This run uses the ASAP7 PDK with modified .lib files. The gates' delay, capacitance and power values were changed, so the results differ from those of the original ASAP7. The other PDK files (.lef, .gds, wire RC) are unchanged.

--- config.mk ---
export PLATFORM = asap7
export DESIGN_NAME = multicycle_right_shifter
export DESIGN_NICKNAME = d
export VERILOG_FILES = /design/src/rtl/shifter_pkg.sv /design/src/rtl/multicycle_right_shifter.sv
export SDC_FILE = /design/constraint.sdc
export NUM_CORES = 1
export LEC_CHECK = 0
export BC_NLDM_LIB_FILES = /design/modified/asap7sc7p5t_AO_RVT_FF_nldm_211120.lib /design/modified/asap7sc7p5t_INVBUF_RVT_FF_nldm_220122.lib /design/modified/asap7sc7p5t_OA_RVT_FF_nldm_211120.lib /design/modified/asap7sc7p5t_SIMPLE_RVT_FF_nldm_211120.lib /design/modified/asap7sc7p5t_SEQ_RVT_FF_nldm_220123.lib
export BUFFER_PORTS_ARGS = -buffer_cell BUFx2_ASAP7_75t_R
export CAP_MARGIN = 10
export CORE_AREA = 3 3 7.7 7.9
export CORNER = BC
export CTS_CLUSTER_DIAMETER = 8
export CTS_CLUSTER_SIZE = 12
export DETAILED_ROUTE_END_ITERATION = 12
export DIE_AREA = 0 0 10.7 10.9
export PLACE_DENSITY = 0.8
export SLEW_MARGIN = 20
export SYNTH_ARGS = -nofsm -noshare
export SYNTH_HDL_FRONTEND = slang
export SYNTH_SLANG_ARGS = --single-unit
--- constraint.sdc ---
# times in ps, capacitances in fF
create_clock -name clk -period 280 [get_ports clk]
set_input_delay 14 -clock clk [delete_from_list [all_inputs] [get_ports clk]]
set_output_delay 14 -clock clk [all_outputs]
set_load 0.5 [all_outputs]
--- src/rtl/shifter_pkg.sv ---
// Shared types and defaults for the shifter family (left barrel shifter and
// the multicycle right shifter).
package shifter_pkg;

    typedef enum logic [1:0] {
        IDLE  = 2'd0,
        SHIFT = 2'd1,
        DONE  = 2'd2
    } shift_state_t;

    // Operand width used by default across the shifter blocks and their benches.
    localparam int SHIFT_DEFAULT_W = 8;

endpackage

--- src/rtl/multicycle_right_shifter.sv ---
// Divides an N-bit operand by 2**base2exp, one bit per clock, with a
// start/busy/done handshake and a sticky bit for lost precision.
//
//   state | meaning
//   ------+-------------------------------------------------------------
//   IDLE  | waiting for start; data_out holds the last result
//   SHIFT | shifting one bit per cycle, count_q holds the shifts left
//   DONE  | one-cycle done pulse; start here is accepted back-to-back
module multicycle_right_shifter
    import shifter_pkg::*;
#(
    parameter int N    = SHIFT_DEFAULT_W,
    parameter int EXPW = $clog2(N)
) (
    input  logic            clk,
    input  logic            rstN,
    input  logic            start,
    input  logic [N-1:0]    data_in,
    input  logic [EXPW-1:0] base2exp,
    input  logic            arith,
    output logic            busy,
    output logic            done,
    output logic [N-1:0]    data_out,
    output logic            sticky
);

    shift_state_t    state_q, state_d;
    logic [N-1:0]    work_q, work_d;
    logic [EXPW-1:0] count_q, count_d;
    logic            arith_q, arith_d;
    logic            sticky_q, sticky_d;

    always_ff @(posedge clk or negedge rstN) begin
        if (!rstN) begin
            state_q  <= IDLE;
            work_q   <= '0;
            count_q  <= '0;
            arith_q  <= 1'b0;
            sticky_q <= 1'b0;
        end else begin
            state_q  <= state_d;
            work_q   <= work_d;
            count_q  <= count_d;
            arith_q  <= arith_d;
            sticky_q <= sticky_d;
        end
    end

    always_comb begin
        state_d  = state_q;
        work_d   = work_q;
        count_d  = count_q;
        arith_d  = arith_q;
        sticky_d = sticky_q;

        case (state_q)
            IDLE, DONE: begin
                if (start) begin
                    work_d   = data_in;
                    count_d  = base2exp;
                    arith_d  = arith;
                    sticky_d = 1'b0;
                    state_d  = (base2exp == '0) ? DONE : SHIFT;
                end else begin
                    state_d = IDLE;
                end
            end
            SHIFT: begin
                work_d   = {(arith_q & work_q[N-1]), work_q[N-1:1]};
                sticky_d = sticky_q | work_q[0];
                count_d  = count_q - EXPW'(1);
                // The edge that performs the last shift also enters DONE.
                if (count_q == EXPW'(1)) begin
                    state_d = DONE;
                end
            end
            default: begin
                state_d = IDLE;
            end
        endcase
    end

    assign busy     = (state_q == SHIFT);
    assign done     = (state_q == DONE);
    assign data_out = work_q;
    assign sticky   = sticky_q;

endmodule

--- asap7_excerpts/config.mk ---
# Some lines of asap7/config.mk
# The design's config.mk overrides what is set with ?=.
export DONT_USE_CELLS          = *x1p*_ASAP7* *xp*_ASAP7*
export DONT_USE_CELLS          += SDF* ICG*
export MIN_ROUTING_LAYER       ?= M2
export MIN_CLK_ROUTING_LAYER   ?= M4
export MAX_ROUTING_LAYER       ?= M7
--- asap7_excerpts/tech.lef ---
# Some lines of asap7/lef/asap7_tech_1x_201209.lef
LAYER M2
  TYPE ROUTING ;
  DIRECTION HORIZONTAL ;
  WIDTH 0.018 ;
  PITCH 0.045 0.036 ;
END M2
LAYER M3
  TYPE ROUTING ;
  DIRECTION VERTICAL ;
  PITCH 0.036 ;
  WIDTH 0.018 ;
END M3
LAYER M4
  TYPE ROUTING ;
  DIRECTION HORIZONTAL ;
  PITCH 0.048 ;
  WIDTH 0.024 ;
END M4
LAYER M5
  TYPE ROUTING ;
  DIRECTION VERTICAL ;
  PITCH 0.048 ;
  WIDTH 0.024 ;
END M5
LAYER M6
  TYPE ROUTING ;
  DIRECTION HORIZONTAL ;
  PITCH 0.064 ;
  WIDTH 0.032 ;
END M6
LAYER M7
  TYPE ROUTING ;
  DIRECTION VERTICAL ;
  PITCH 0.064 ;
  WIDTH 0.032 ;
  TYPE ROUTING ;
  DIRECTION VERTICAL ;
END M7
# Some lines of asap7/lef/asap7sc7p5t_28_R_1x_220121a.lef
SITE asap7sc7p5t
  CLASS CORE ;
  SIZE 0.054 BY 0.270 ;
END asap7sc7p5t
--- asap7_excerpts/setRC.tcl ---
# Some lines of asap7/setRC.tcl
# Resistance in kohm and capacitance in fF, per um of wire. Final timing uses extracted values instead.
set_layer_rc -layer M2 -resistance 4.62311E-02 -capacitance 1.84542E-01
set_layer_rc -layer M3 -resistance 3.63251E-02 -capacitance 1.53955E-01
set_layer_rc -layer M4 -resistance 2.03083E-02 -capacitance 1.89434E-01
set_layer_rc -layer M5 -resistance 1.93005E-02 -capacitance 1.71593E-01
set_layer_rc -layer M6 -resistance 1.18619E-02 -capacitance 1.76146E-01
set_layer_rc -layer M7 -resistance 1.25311E-02 -capacitance 1.47030E-01
set_wire_rc -signal -resistance 3.23151E-02 -capacitance 1.73323E-01
set_wire_rc -clock -resistance 5.13971E-02 -capacitance 1.44549E-01
--- asap7_excerpts/modified/cells.lib ---
/* modified .lib: these are not the original PDK's values */
/* Excerpt of the modified library that the flow read. It holds, for a selection of cell families,
   the type with the most total area after synthesis. It also covers part of the worst setup path
   after layout. Delay tables are given for some arcs of that path, cut to the rows and columns near
   its slews and loads. Where several tables fit an arc's edges, the slowest sets its delay; tables
   that set no delay on this path are left out. The other tables are samples, cut to their first
   index points. All files have the units and conditions of the first. Everything else is left out.
   */
/* /design/modified/asap7sc7p5t_AO_RVT_FF_nldm_211120.lib (modified) */
library (asap7sc7p5t_AO_RVT_FF_nldm_211120) {
  delay_model : table_lookup;
  capacitive_load_unit (1,ff);
  leakage_power_unit : "1pW";
  time_unit : "1ps";
  voltage_unit : "1V";
  nom_voltage : 0.77;
  lu_table_template (delay_template_7x7_x1) {
    variable_1 : input_net_transition;
    variable_2 : total_output_net_capacitance;
  }
  power_lut_template (power_template_7x7_x1) {
    variable_1 : input_transition_time;
    variable_2 : total_output_net_capacitance;
  }
  cell (AO21x1_ASAP7_75t_R) {
    area : 0.08748;
    pin (Y) {
      direction : output;
      function : "(A1 * A2) + (B)";
      timing () {
        related_pin : "B";
        timing_sense : positive_unate;
        timing_type : combinational;
        when : "(!A1 * A2)";
        cell_rise (delay_template_7x7_x1) {
          index_1 ("20, 40");
          index_2 ("0.72, 1.44");
          values ( \
            "10.744, 12.3997", \
            "12.9321, 14.595" \
          );
        }
      }
    }
    pin (A1) {
      direction : input;
      capacitance : 0.688209;
    }
    pin (A2) {
      direction : input;
      capacitance : 0.703932;
    }
    pin (B) {
      direction : input;
      capacitance : 0.704254;
    }
  }
  cell (AO32x1_ASAP7_75t_R) {
    area : 0.11664;
    leakage_power () {
      value : 115.09;
    }
    pin (Y) {
      direction : output;
      function : "(A1 * A2 * A3) + (B1 * B2)";
      timing () {
        related_pin : "B1";
        timing_sense : positive_unate;
        timing_type : combinational;
        when : "(A1 * A2 * !A3 * B2)";
        cell_rise (delay_template_7x7_x1) {
          index_1 ("5, 10");
          index_2 ("0.72, 1.44");
          values ( \
            "12.9613, 15.102", \
            "14.1089, 16.2451" \
          );
        }
      }
      internal_power () {
        related_pin : "B2";
        when : "(!A1 * !A2 * !A3 * B1)";
        rise_power (power_template_7x7_x1) {
          index_1 ("5, 10, 20");
          index_2 ("0.72, 1.44");
          values ( \
            "0.100198, 0.103843", \
            "0.0973465, 0.100737", \
            "0.0945575, 0.0957934" \
          );
        }
      }
    }
    pin (A1) {
      direction : input;
      capacitance : 0.617086;
    }
    pin (A2) {
      direction : input;
      capacitance : 0.521408;
    }
    pin (A3) {
      direction : input;
      capacitance : 0.574367;
    }
    pin (B1) {
      direction : input;
      capacitance : 0.539359;
    }
    pin (B2) {
      direction : input;
      capacitance : 0.491829;
    }
  }
}
/* /design/modified/asap7sc7p5t_INVBUF_RVT_FF_nldm_220122.lib (modified) */
library (asap7sc7p5t_INVBUF_RVT_FF_nldm_211120) {
  lu_table_template (delay_template_7x7_x1) {
    variable_1 : input_net_transition;
    variable_2 : total_output_net_capacitance;
  }
  power_lut_template (power_template_7x7_x1) {
    variable_1 : input_transition_time;
    variable_2 : total_output_net_capacitance;
  }
  cell (BUFx6f_ASAP7_75t_R) {
    area : 0.1458;
    leakage_power () {
      value : 420.097;
    }
    pin (Y) {
      direction : output;
      function : "A";
      timing () {
        related_pin : "A";
        timing_sense : positive_unate;
        timing_type : combinational;
        cell_rise (delay_template_7x7_x1) {
          index_1 ("5, 10, 20");
          index_2 ("2.88, 5.76");
          values ( \
            "5.81339, 6.69672", \
            "6.6327, 7.51156", \
            "7.95101, 8.84005" \
          );
        }
      }
    }
    pin (A) {
      direction : input;
      capacitance : 1.2665;
    }
  }
  cell (INVx1_ASAP7_75t_R) {
    area : 0.04374;
    leakage_power () {
      value : 86.1068;
    }
    pin (Y) {
      direction : output;
      function : "!A";
      timing () {
        related_pin : "A";
        timing_sense : negative_unate;
        timing_type : combinational;
        cell_rise (delay_template_7x7_x1) {
          index_1 ("20, 40, 80");
          index_2 ("1.44, 2.88, 5.76");
          values ( \
            "8.20377, 11.4128, 16.8113", \
            "10.9242, 15.2229, 21.7321", \
            "14.761, 20.4913, 29.2543" \
          );
        }
      }
      internal_power () {
        related_pin : "A";
        rise_power (power_template_7x7_x1) {
          index_1 ("5, 10, 20");
          index_2 ("0.72, 1.44, 2.88");
          values ( \
            "0.154553, 0.159175, 0.162968", \
            "0.148808, 0.15159, 0.154405", \
            "0.150815, 0.151902, 0.152808" \
          );
        }
      }
    }
    pin (A) {
      direction : input;
      capacitance : 0.581159;
    }
  }
}
/* /design/modified/asap7sc7p5t_OA_RVT_FF_nldm_211120.lib (modified) */
library (asap7sc7p5t_OA_RVT_FF_nldm_211120) {
  lu_table_template (delay_template_7x7_x1) {
    variable_1 : input_net_transition;
    variable_2 : total_output_net_capacitance;
  }
  cell (OA21x2_ASAP7_75t_R) {
    area : 0.10206;
    pin (Y) {
      direction : output;
      function : "(A1 * B) + (A2 * B)";
      timing () {
        related_pin : "A1";
        timing_sense : positive_unate;
        timing_type : combinational;
        cell_rise (delay_template_7x7_x1) {
          index_1 ("20, 40");
          index_2 ("5.76, 11.52");
          values ( \
            "18.8791, 24.4535", \
            "21.8602, 27.4955" \
          );
        }
      }
    }
    pin (A1) {
      direction : input;
      capacitance : 0.667826;
    }
    pin (A2) {
      direction : input;
      capacitance : 0.700369;
    }
    pin (B) {
      direction : input;
      capacitance : 0.687227;
    }
  }
  cell (OAI21x1_ASAP7_75t_R) {
    area : 0.11664;
    leakage_power () {
      value : 186.812;
    }
    pin (Y) {
      direction : output;
      function : "(!A1 * !A2) + (!B)";
    }
    pin (A1) {
      direction : input;
      capacitance : 1.33835;
    }
    pin (A2) {
      direction : input;
      capacitance : 1.16523;
    }
    pin (B) {
      direction : input;
      capacitance : 1.4892;
    }
  }
}
/* /design/modified/asap7sc7p5t_SIMPLE_RVT_FF_nldm_211120.lib (modified) */
library (asap7sc7p5t_SIMPLE_RVT_FF_nldm_250407) {
  lu_table_template (delay_template_7x7) {
    variable_1 : input_net_transition;
    variable_2 : total_output_net_capacitance;
  }
  cell (AND2x2_ASAP7_75t_R) {
    area : 0.08748;
    cell_leakage_power : 124.29;
    leakage_power () {
      value : 124.29;
    }
    pin (Y) {
      direction : output;
      function : "(A * B)";
      timing () {
        related_pin : "A";
        timing_sense : positive_unate;
        timing_type : combinational;
        cell_rise (delay_template_7x7) {
          index_1 ("5, 10, 20");
          index_2 ("1.44, 2.88, 5.76");
          values ( \
            "11.8744, 13.9077, 17.4151", \
            "12.667, 14.6983, 18.2011", \
            "14.0815, 16.1236, 19.6367" \
          );
        }
      }
    }
    pin (A) {
      direction : input;
      capacitance : 0.565527;
    }
    pin (B) {
      direction : input;
      capacitance : 0.577011;
    }
  }
  cell (NAND2x2_ASAP7_75t_R) {
    area : 0.1458;
    cell_leakage_power : 389.945;
    leakage_power () {
      value : 389.945;
    }
    pin (Y) {
      direction : output;
      function : "(!A) + (!B)";
      timing () {
        related_pin : "A";
        timing_sense : negative_unate;
        timing_type : combinational;
        cell_rise (delay_template_7x7) {
          index_1 ("5, 10, 20");
          index_2 ("1.44, 2.88, 5.76");
          values ( \
            "4.1592, 5.24873, 7.3636", \
            "5.04825, 6.14439, 8.27275", \
            "6.60161, 7.91365, 10.1341" \
          );
        }
      }
    }
    pin (A) {
      direction : input;
      capacitance : 1.82621;
    }
    pin (B) {
      direction : input;
      capacitance : 1.93293;
    }
  }
  cell (NOR2x1_ASAP7_75t_R) {
    area : 0.08748;
    cell_leakage_power : 80.7363;
    leakage_power () {
      value : 80.7363;
    }
    pin (Y) {
      direction : output;
      function : "(!A * !B)";
      timing () {
        related_pin : "A";
        timing_sense : negative_unate;
        timing_type : combinational;
        cell_rise (delay_template_7x7) {
          index_1 ("5, 10, 20");
          index_2 ("0.72, 1.44, 2.88");
          values ( \
            "3.50086, 4.47556, 6.38194", \
            "4.12969, 5.1355, 7.05141", \
            "4.93982, 6.13902, 8.26792" \
          );
        }
      }
    }
    pin (A) {
      direction : input;
      capacitance : 0.99139;
    }
    pin (B) {
      direction : input;
      capacitance : 1.00481;
    }
  }
  cell (OR3x1_ASAP7_75t_R) {
    area : 0.08748;
    cell_leakage_power : 99.7452;
    leakage_power () {
      value : 99.7452;
    }
    pin (Y) {
      direction : output;
      function : "(A) + (B) + (C)";
      timing () {
        related_pin : "A";
        timing_sense : positive_unate;
        timing_type : combinational;
        cell_rise (delay_template_7x7) {
          index_1 ("5, 10, 20");
          index_2 ("0.72, 1.44, 2.88");
          values ( \
            "8.28799, 10.0149, 13.2516", \
            "9.45553, 11.1846, 14.4276", \
            "11.0503, 12.8042, 16.0916" \
          );
        }
      }
    }
    pin (A) {
      direction : input;
      capacitance : 0.653695;
    }
    pin (B) {
      direction : input;
      capacitance : 0.613187;
    }
    pin (C) {
      direction : input;
      capacitance : 0.646268;
    }
  }
  cell (TIEHIx1_ASAP7_75t_R) {
    area : 0.04374;
    cell_leakage_power : 1.45294;
    leakage_power () {
      value : 1.45294;
    }
    pin (H) {
      direction : output;
      function : "1";
    }
  }
}
/* /design/modified/asap7sc7p5t_SEQ_RVT_FF_nldm_220123.lib (modified) */
library (asap7sc7p5t_SEQ_RVT_FF_nldm_220123) {
  lu_table_template (delay_template_7x7) {
    variable_1 : input_net_transition;
    variable_2 : total_output_net_capacitance;
  }
  power_lut_template (passive_power_template_7x1) {
    variable_1 : input_transition_time;
  }
  cell (DFFASRHQNx1_ASAP7_75t_R) {
    area : 0.37908;
    leakage_power () {
      value : 345.115;
    }
    pin (QN) {
      direction : output;
      function : "IQN";
      timing () {
        related_pin : "CLK";
        timing_sense : non_unate;
        timing_type : rising_edge;
        cell_fall (delay_template_7x7) {
          index_1 ("5, 10, 20");
          index_2 ("5.76, 11.52, 23.04");
          values ( \
            "43.9841, 56.102, 77.7336", \
            "45.1814, 57.2989, 78.9118", \
            "47.3694, 59.4848, 81.0935" \
          );
        }
      }
    }
    pin (CLK) {
      direction : input;
      capacitance : 0.49812;
      internal_power () {
        when : "(!D * !RESETN * !SETN * !QN)";
        rise_power (passive_power_template_7x1) {
          index_1 ("5, 10, 20");
          values ( \
            "0.24753, 0.243948, 0.240479" \
          );
        }
      }
    }
    pin (D) {
      direction : input;
      capacitance : 0.617195;
    }
    pin (RESETN) {
      direction : input;
      capacitance : 0.79488;
    }
    pin (SETN) {
      direction : input;
      capacitance : 1.15282;
    }
    ff (IQN,IQNN) {
      clear : "!SETN";
      clocked_on : "CLK";
      next_state : "!D";
      preset : "!RESETN";
    }
  }
}
The following results are with the modified .lib, not the original.
### After elaboration in Yosys (flattened, before gate mapping)

Index checks and enable logic that the tools add are counted.

| operators by class | value |
|---|---|
| bitwise logic cells | 2 |
| mux-type cells | 10 |
| reduce and logical (&&, ||, !) cells | 6 |
| add/sub/neg operators | 1 |
| equality and inequality tests | 5 |

Operator list:

| cell | number |
|---|---|
| 8-bit case mux with 2 select lines | 1 |
| 8-bit two-way mux | 1 |
| 2-bit two-way mux | 3 |
| 3-bit case mux with 2 select lines | 1 |
| 2-bit case mux with 2 select lines | 1 |
| 2-bit AND reduction | 2 |
| 3-bit by 1-bit == test with 1-bit output (second input constant) | 1 |
| 3-bit zero test | 1 |
| 3-bit two-way mux | 1 |
| 3-bit by 1-bit subtractor with 3-bit output (second input constant) | 1 |
| 2-bit by 1-bit == test with 1-bit output (second input constant) | 1 |
| 2-bit == test (second input constant) | 1 |
| 2-bit zero test | 1 |
| 2-bit by 1-bit != test with 1-bit output (second input constant) | 1 |
| 2-bit != test (second input constant) | 1 |
| 1-bit case mux with 2 select lines | 1 |
| 2-bit nonzero test | 1 |
| 2-bit OR reduction | 1 |
| 1-bit AND | 1 |
| 1-bit two-way mux | 1 |
| 1-bit bitwise OR | 1 |

| storage, ports and cells | value |
|---|---|
| logic and storage cells | 29 |
| input port bits | 15 |
| flip-flop bits (word level) | 15 |
| output and inout port bits | 11 |

### Depth between registers and ports, before layout

| depth | value |
|---|---|
| depth in word-level cells | 4 |
| gate-level depth with buffers | 6 |

### Worst setup path before layout

Ideal clock, no wire load.

| timing | value |
|---|---|
| path kind | reg2reg |
| start | register state_q[0] |
| end | register work_q[7], in the netlist data_out[7] |
| period minus slack after synthesis | 95.2 ps |
| arrival time | 83.7 ps |
| stages on the path, launching flop included | 7 |
| slack | 184.8 ps |
| path through | DFFASRHQNx1 > BUFx6f > NAND2x2 > OA21x2 > BUFx6f > AO21x1 > AO32x1 |

| on the way | value |
|---|---|
| word-level cells in the longest chain between the ends | 4 |

Ends and longest elaborated chain:

| what | line | source |
|---|---|---|
| start, declared | multicycle_right_shifter.sv:27 | `shift_state_t state_q, state_d;` |
| start signal, assigned | multicycle_right_shifter.sv:41 | `state_q <= state_d;` |
| 2-bit == test or 2-bit zero test (tied branches) | multicycle_right_shifter.sv:56 | `case (state_q)` |
| 2-bit OR reduction | multicycle_right_shifter.sv:56 |  |
| 2-bit != test (no source line) or 2-bit nonzero test (tied branches) | n/a |  |
| 2-bit AND reduction (no source line) | n/a |  |
| end signal, assigned | multicycle_right_shifter.sv:42 | `work_q <= work_d;` |
| end, declared | multicycle_right_shifter.sv:28 | `logic [N-1:0] work_q, work_d;` |

Several ways; a longest one is shown, not always the timed one.
A chain may end at the register's enable or synchronous reset.

### Worst setup path in the final report

| timing | value |
|---|---|
| start | register state_q[1] |
| end | register work_q[7], in the netlist data_out[7] |

The elaborated chain is that of the path after synthesis.

### Cells and area after synthesis, for the excerpt's cell types

Instances and area:

| library cell | number | total area (µm²) |
|---|---|---|
| DFFASRHQNx1 | 15 | 5.686 |
| AO32x1 | 12 | 1.400 |
| AO21x1 | 11 | 0.962 |
| INVx1 | 16 | 0.700 |
| BUFx6f | 3 | 0.437 |
| AND2x2 | 3 | 0.262 |
| OR3x1 | 3 | 0.262 |
| NAND2x2 | 1 | 0.146 |
| OAI21x1 | 1 | 0.117 |
| OA21x2 | 1 | 0.102 |
| NOR2x1 | 1 | 0.087 |
| TIEHIx1 | 1 | 0.044 |
| other types (7) | 8 | 0.860 |
| all cells | 76 | 11.066 |

### Slew, load and delay along the final worst setup path

Loads are pin plus wire capacitance. Wire resistance can move a delay away from a plain table lookup.

| start of the path | value |
|---|---|
| path kind | reg2reg |
| clock arrival at the launching flip-flop | 16.0 ps |

Arc by arc:

| library cell | timing arc | edges | wire delay to the input (ps) | slew at the input (ps) | fanout | load (fF) | cell delay (ps) | output arrival (ps) |
|---|---|---|---|---|---|---|---|---|
| DFFASRHQNx1 | CLK to QN | rise to fall | 0.0 | 10.6 | 12 | 8.87 | 51.5 | 67.5 |
| INVx1 | A to Y | fall to rise | 0.6 | 45.4 | 4 | 3.08 | 16.4 | 84.4 |
| OA21x2 | A1 to Y | rise to rise | 0.1 | 20.7 | 10 | 8.92 | 21.6 | 106.1 |
| AO21x1 | B to Y | rise to rise | 0.4 | 22.9 | 1 | 0.61 | 10.8 | 117.3 |
| AO32x1 | B1 to Y | rise to rise | 0.0 | 5.4 | 1 | 0.74 | 13.1 | 130.5 |

| end of the path | value |
|---|---|
| arrival time | 130.5 ps |
| data required time | 285.2 ps |
| slack | 154.7 ps |

The following results are with the modified .lib, not the original.
==> flow_summary_export.csv <==
group,metric,value,unit
cells_and_area,antenna_cells,0,
global_routing,track_usage,0.0279,
global_routing,grt_max_degree,13,
drt,dr_wl_m3,124,um
clock_network,cts_tree,"built",
cells_and_area,filler_cell_count,125,
drt,ant_nets,0,
critical_path,reg2reg_depth,4,
cells_and_area,drive_gt1_frac,0.333,
sta,skew,1.08,ps
clock_network,hold_buffers,3,
sta,layout_min_cycle_time,125,ps
critical_path,rrSetupSlack,155,ps
sta,rsz0062_at_grt,"no",
global_routing,grt_pass1_vias,808,
power,powerDensity,25600,nW/um^2
placed_design,port_buffers,25,
sta,clock.fmax,7980,MHz
sta,worst_slew_pin_slew,50.0,ps
critical_path,critPathKind,"flop to flop",
placed_design,place_inst,144,
sta,max_slew_margin,0.844,
sta,setup_violations,0,
critical_path,path_cells,"INVx1 > OA21x2 > AO21x1 > AO32x1",
sta,worst_slack,155,ps
synth,synth_comb_area_leader,"compound AO/OA/AOI/OAI gates",
clock_network,clock_latency,16,ps
drt,wl_m2,89,um
die,ios,26,
critical_path,critPathMaxFanout,12,
flow_run,drv_cap,0,
status,status,"finished clean",
drt,wl_m4,29,um
die,die_area,117,um^2
die,start_util,0.519,
synth,syn_area_per_cell,0.146,um^2
synth,syn_inst,76,
synth,synth_warnings,1,
drt,routed.top_layer,"M5",
synth,synthAdderAreaFrac,0,
drt,viasPerCell,5.77,
placed_design,gp_congestion,0.467,
global_routing,overflow,0,
clock_network,clockBufferDepth,2,
synth,synthSimpleGateAreaFrac,0.0988,
clock_network,cts_resized,0,
synth,synth_compound_area_frac,0.262,
drt,drc,0,
drt,dr.first_iter.drc_count,11,
clock_network,cts_made_buffers,3,
power,peakVddDrop,8090,uV
synth,ys_seq_area_frac,0.514,
sta,hold_viol,0,
synth,yosysUniqueCellTypes,19,
cells_and_area,finalNonFillerCells,151,
synth,netlist_area,11.1,um^2
sta,finalSetupTns,0,ps
cells_and_area,regArea,5.69,um^2
sta,slew_viol_final,0,
power,design_power_total,370,uW
critical_path,arrival,131,ps
synth,synthXorXnorAreaFrac,0,
drt,first_pass_iters,2,
critical_path,critPathMaxStageDelay,51,ps
global_routing,grt_pass1_wl,410,um
synth,yosys_register_bits,15,
clock_network,clk_pin_slew,11,ps
critical_path,path_delay_family,"flip-flops",
die,rows,17,
drt,wl_per_cell,1.78,um
cells_and_area,multi_input_area,3.99,um^2
sta,fin_crit_sh,0.448,
critical_path,regToRegStartpoint,"state_q[1]$_DFFE_PN0P_",
worst_hold_path,worstHoldPathType,"primary input to async pin",
placed_design,dp_hpwl,227,um
cells_and_area,fin_nets,133,
clock_network,cts_sinks,15,
critical_path,crit_slowest_cell,"DFFASRHQNx1",
critical_path,cp-start-kind,"flop",
drt,routed_wirelength,269,um
die,fp.coreArea,21.3,um^2
clock_network,ctsRootBufferMaster,"BUFx2",
critical_path,worst-path-buf-inv,1,
die,die_x,10.7,um
die,dieHeight,10.9,um
drt,dr_total_vias,871,
clock_network,cts_setup_buffers,0,
critical_path,r2r_end,"data_out[7]$_DFFE_PN0P_",
critical_path,endpoint_kind,"flop",
critical_path,worstPathRequired,285,ps
clock_network,htreeDepth,1,
cells_and_area,area_growth,30.3,%
placed_design,dp_slack,158,ps
power,p_leak,0.00980,uW
==> area by class of cell <==
cell class,instances,share of cell area
sequential,15,0.394
multi-input combinational,38,0.277
timing repair buffer,28,0.142
tap,34,0.0688
inverter,17,0.0526
tie,15,0.0455
clock buffer,3,0.0152
clock inverter,1,0.00506
==> how the worst max path moves through the flow <==
stage | startpoint | endpoint | slack [ps] | depth (start not counted)
after detailed placement | state_q[1]$_DFFE_PN0P_ | data_out[7]$_DFFE_PN0P_ | 158 | 4
after global routing | state_q[1]$_DFFE_PN0P_ | data_out[7]$_DFFE_PN0P_ | 153 | 4
after floorplan | state_q[0]$_DFFE_PN0P_ | data_out[7]$_DFFE_PN0P_ | 185 | 6
final | state_q[1]$_DFFE_PN0P_ | data_out[7]$_DFFE_PN0P_ | 155 | 4
after CTS | state_q[1]$_DFFE_PN0P_ | data_out[7]$_DFFE_PN0P_ | 156 | 4
after global placement | state_q[1]$_DFFE_PN0P_ | data_out[7]$_DFFE_PN0P_ | 161 | 4
==> power breakdown <==
group          internal [uW]  switching, uW  leakage (uW)  total (uW)
Combinational           88.0            109       0.00633         197
Clock                   12.8           26.7      0.000339        39.4
Sequential               104           28.9       0.00313         133
Total                    205            165       0.00980         370
==> cell families after synthesis <==
kind of cell	after synthesis
AND/OR/NAND/NOR	11
other	1
AO/OA/AOI/OAI	27
flip-flops	15
buffers and inverters	22
==> cells in the mapped netlist, drive strengths merged <==
cell type  number  area (um^2)
INV            17        0.758
DFFASRHQN      15         5.69
AO32           12         1.40
AO21           11        0.962
BUF             5        0.583
AND2            4        0.408
OR3             3        0.262
AND3            1       0.0875
AOI21           1        0.117
AOI221          1        0.204
NAND2           1        0.146
NOR2            1       0.0875
OA21            1        0.102
OAI21           1        0.117
OR4             1        0.102
TIEHI           1       0.0437
==> layout by cell type, fill, tap and decap left out, types with 3 or more instances in the layout <==
cell type	netlist	final
DFFASRHQNx1	15	15
BUFx2	2	31
INVx1	16	16
AO32x1	12	12
OR3x1	3	3
TIEHIx1	1	15
AO21x1	11	11
AND2x2	3	3
==> through the flow <==
stage	area (um^2)	hold slack, ps	util
2_1_floorplan	11.7	0.815	-
3_3_place_gp	13.9	17.6	0.653
3_5_place_dp	13.9	17.6	0.653
4_1_cts	14.4	2.30	0.676
5_1_grt	14.4	2.41	0.676
6_report	14.4	2.65	0.676
==> worst register-to-register path: cells and delay by family (launching register included) <==
| kind | cells | stage delay [ps] |
|---|---|---|
| buffers and inverters | 1 | 17 |
| AOI/OAI and AO/OA | 3 | 46 |
| DFF | 1 | 51 |
==> flip-flops by register name, indices dropped and copies added (netlist names) <==
signal and count:
arith_q 1, count_q 3, data_out 8, state_q 2
sticky 1
==> metal layers <==
metal  up-vias  global-route usage
M1         330                   -
M2         459              0.0520
M3          63              0.0507
M4          19              0.0175
M5           0              0.0173
M6           0                   0
M7           -                   0
(Power assumes the default switching activity.)
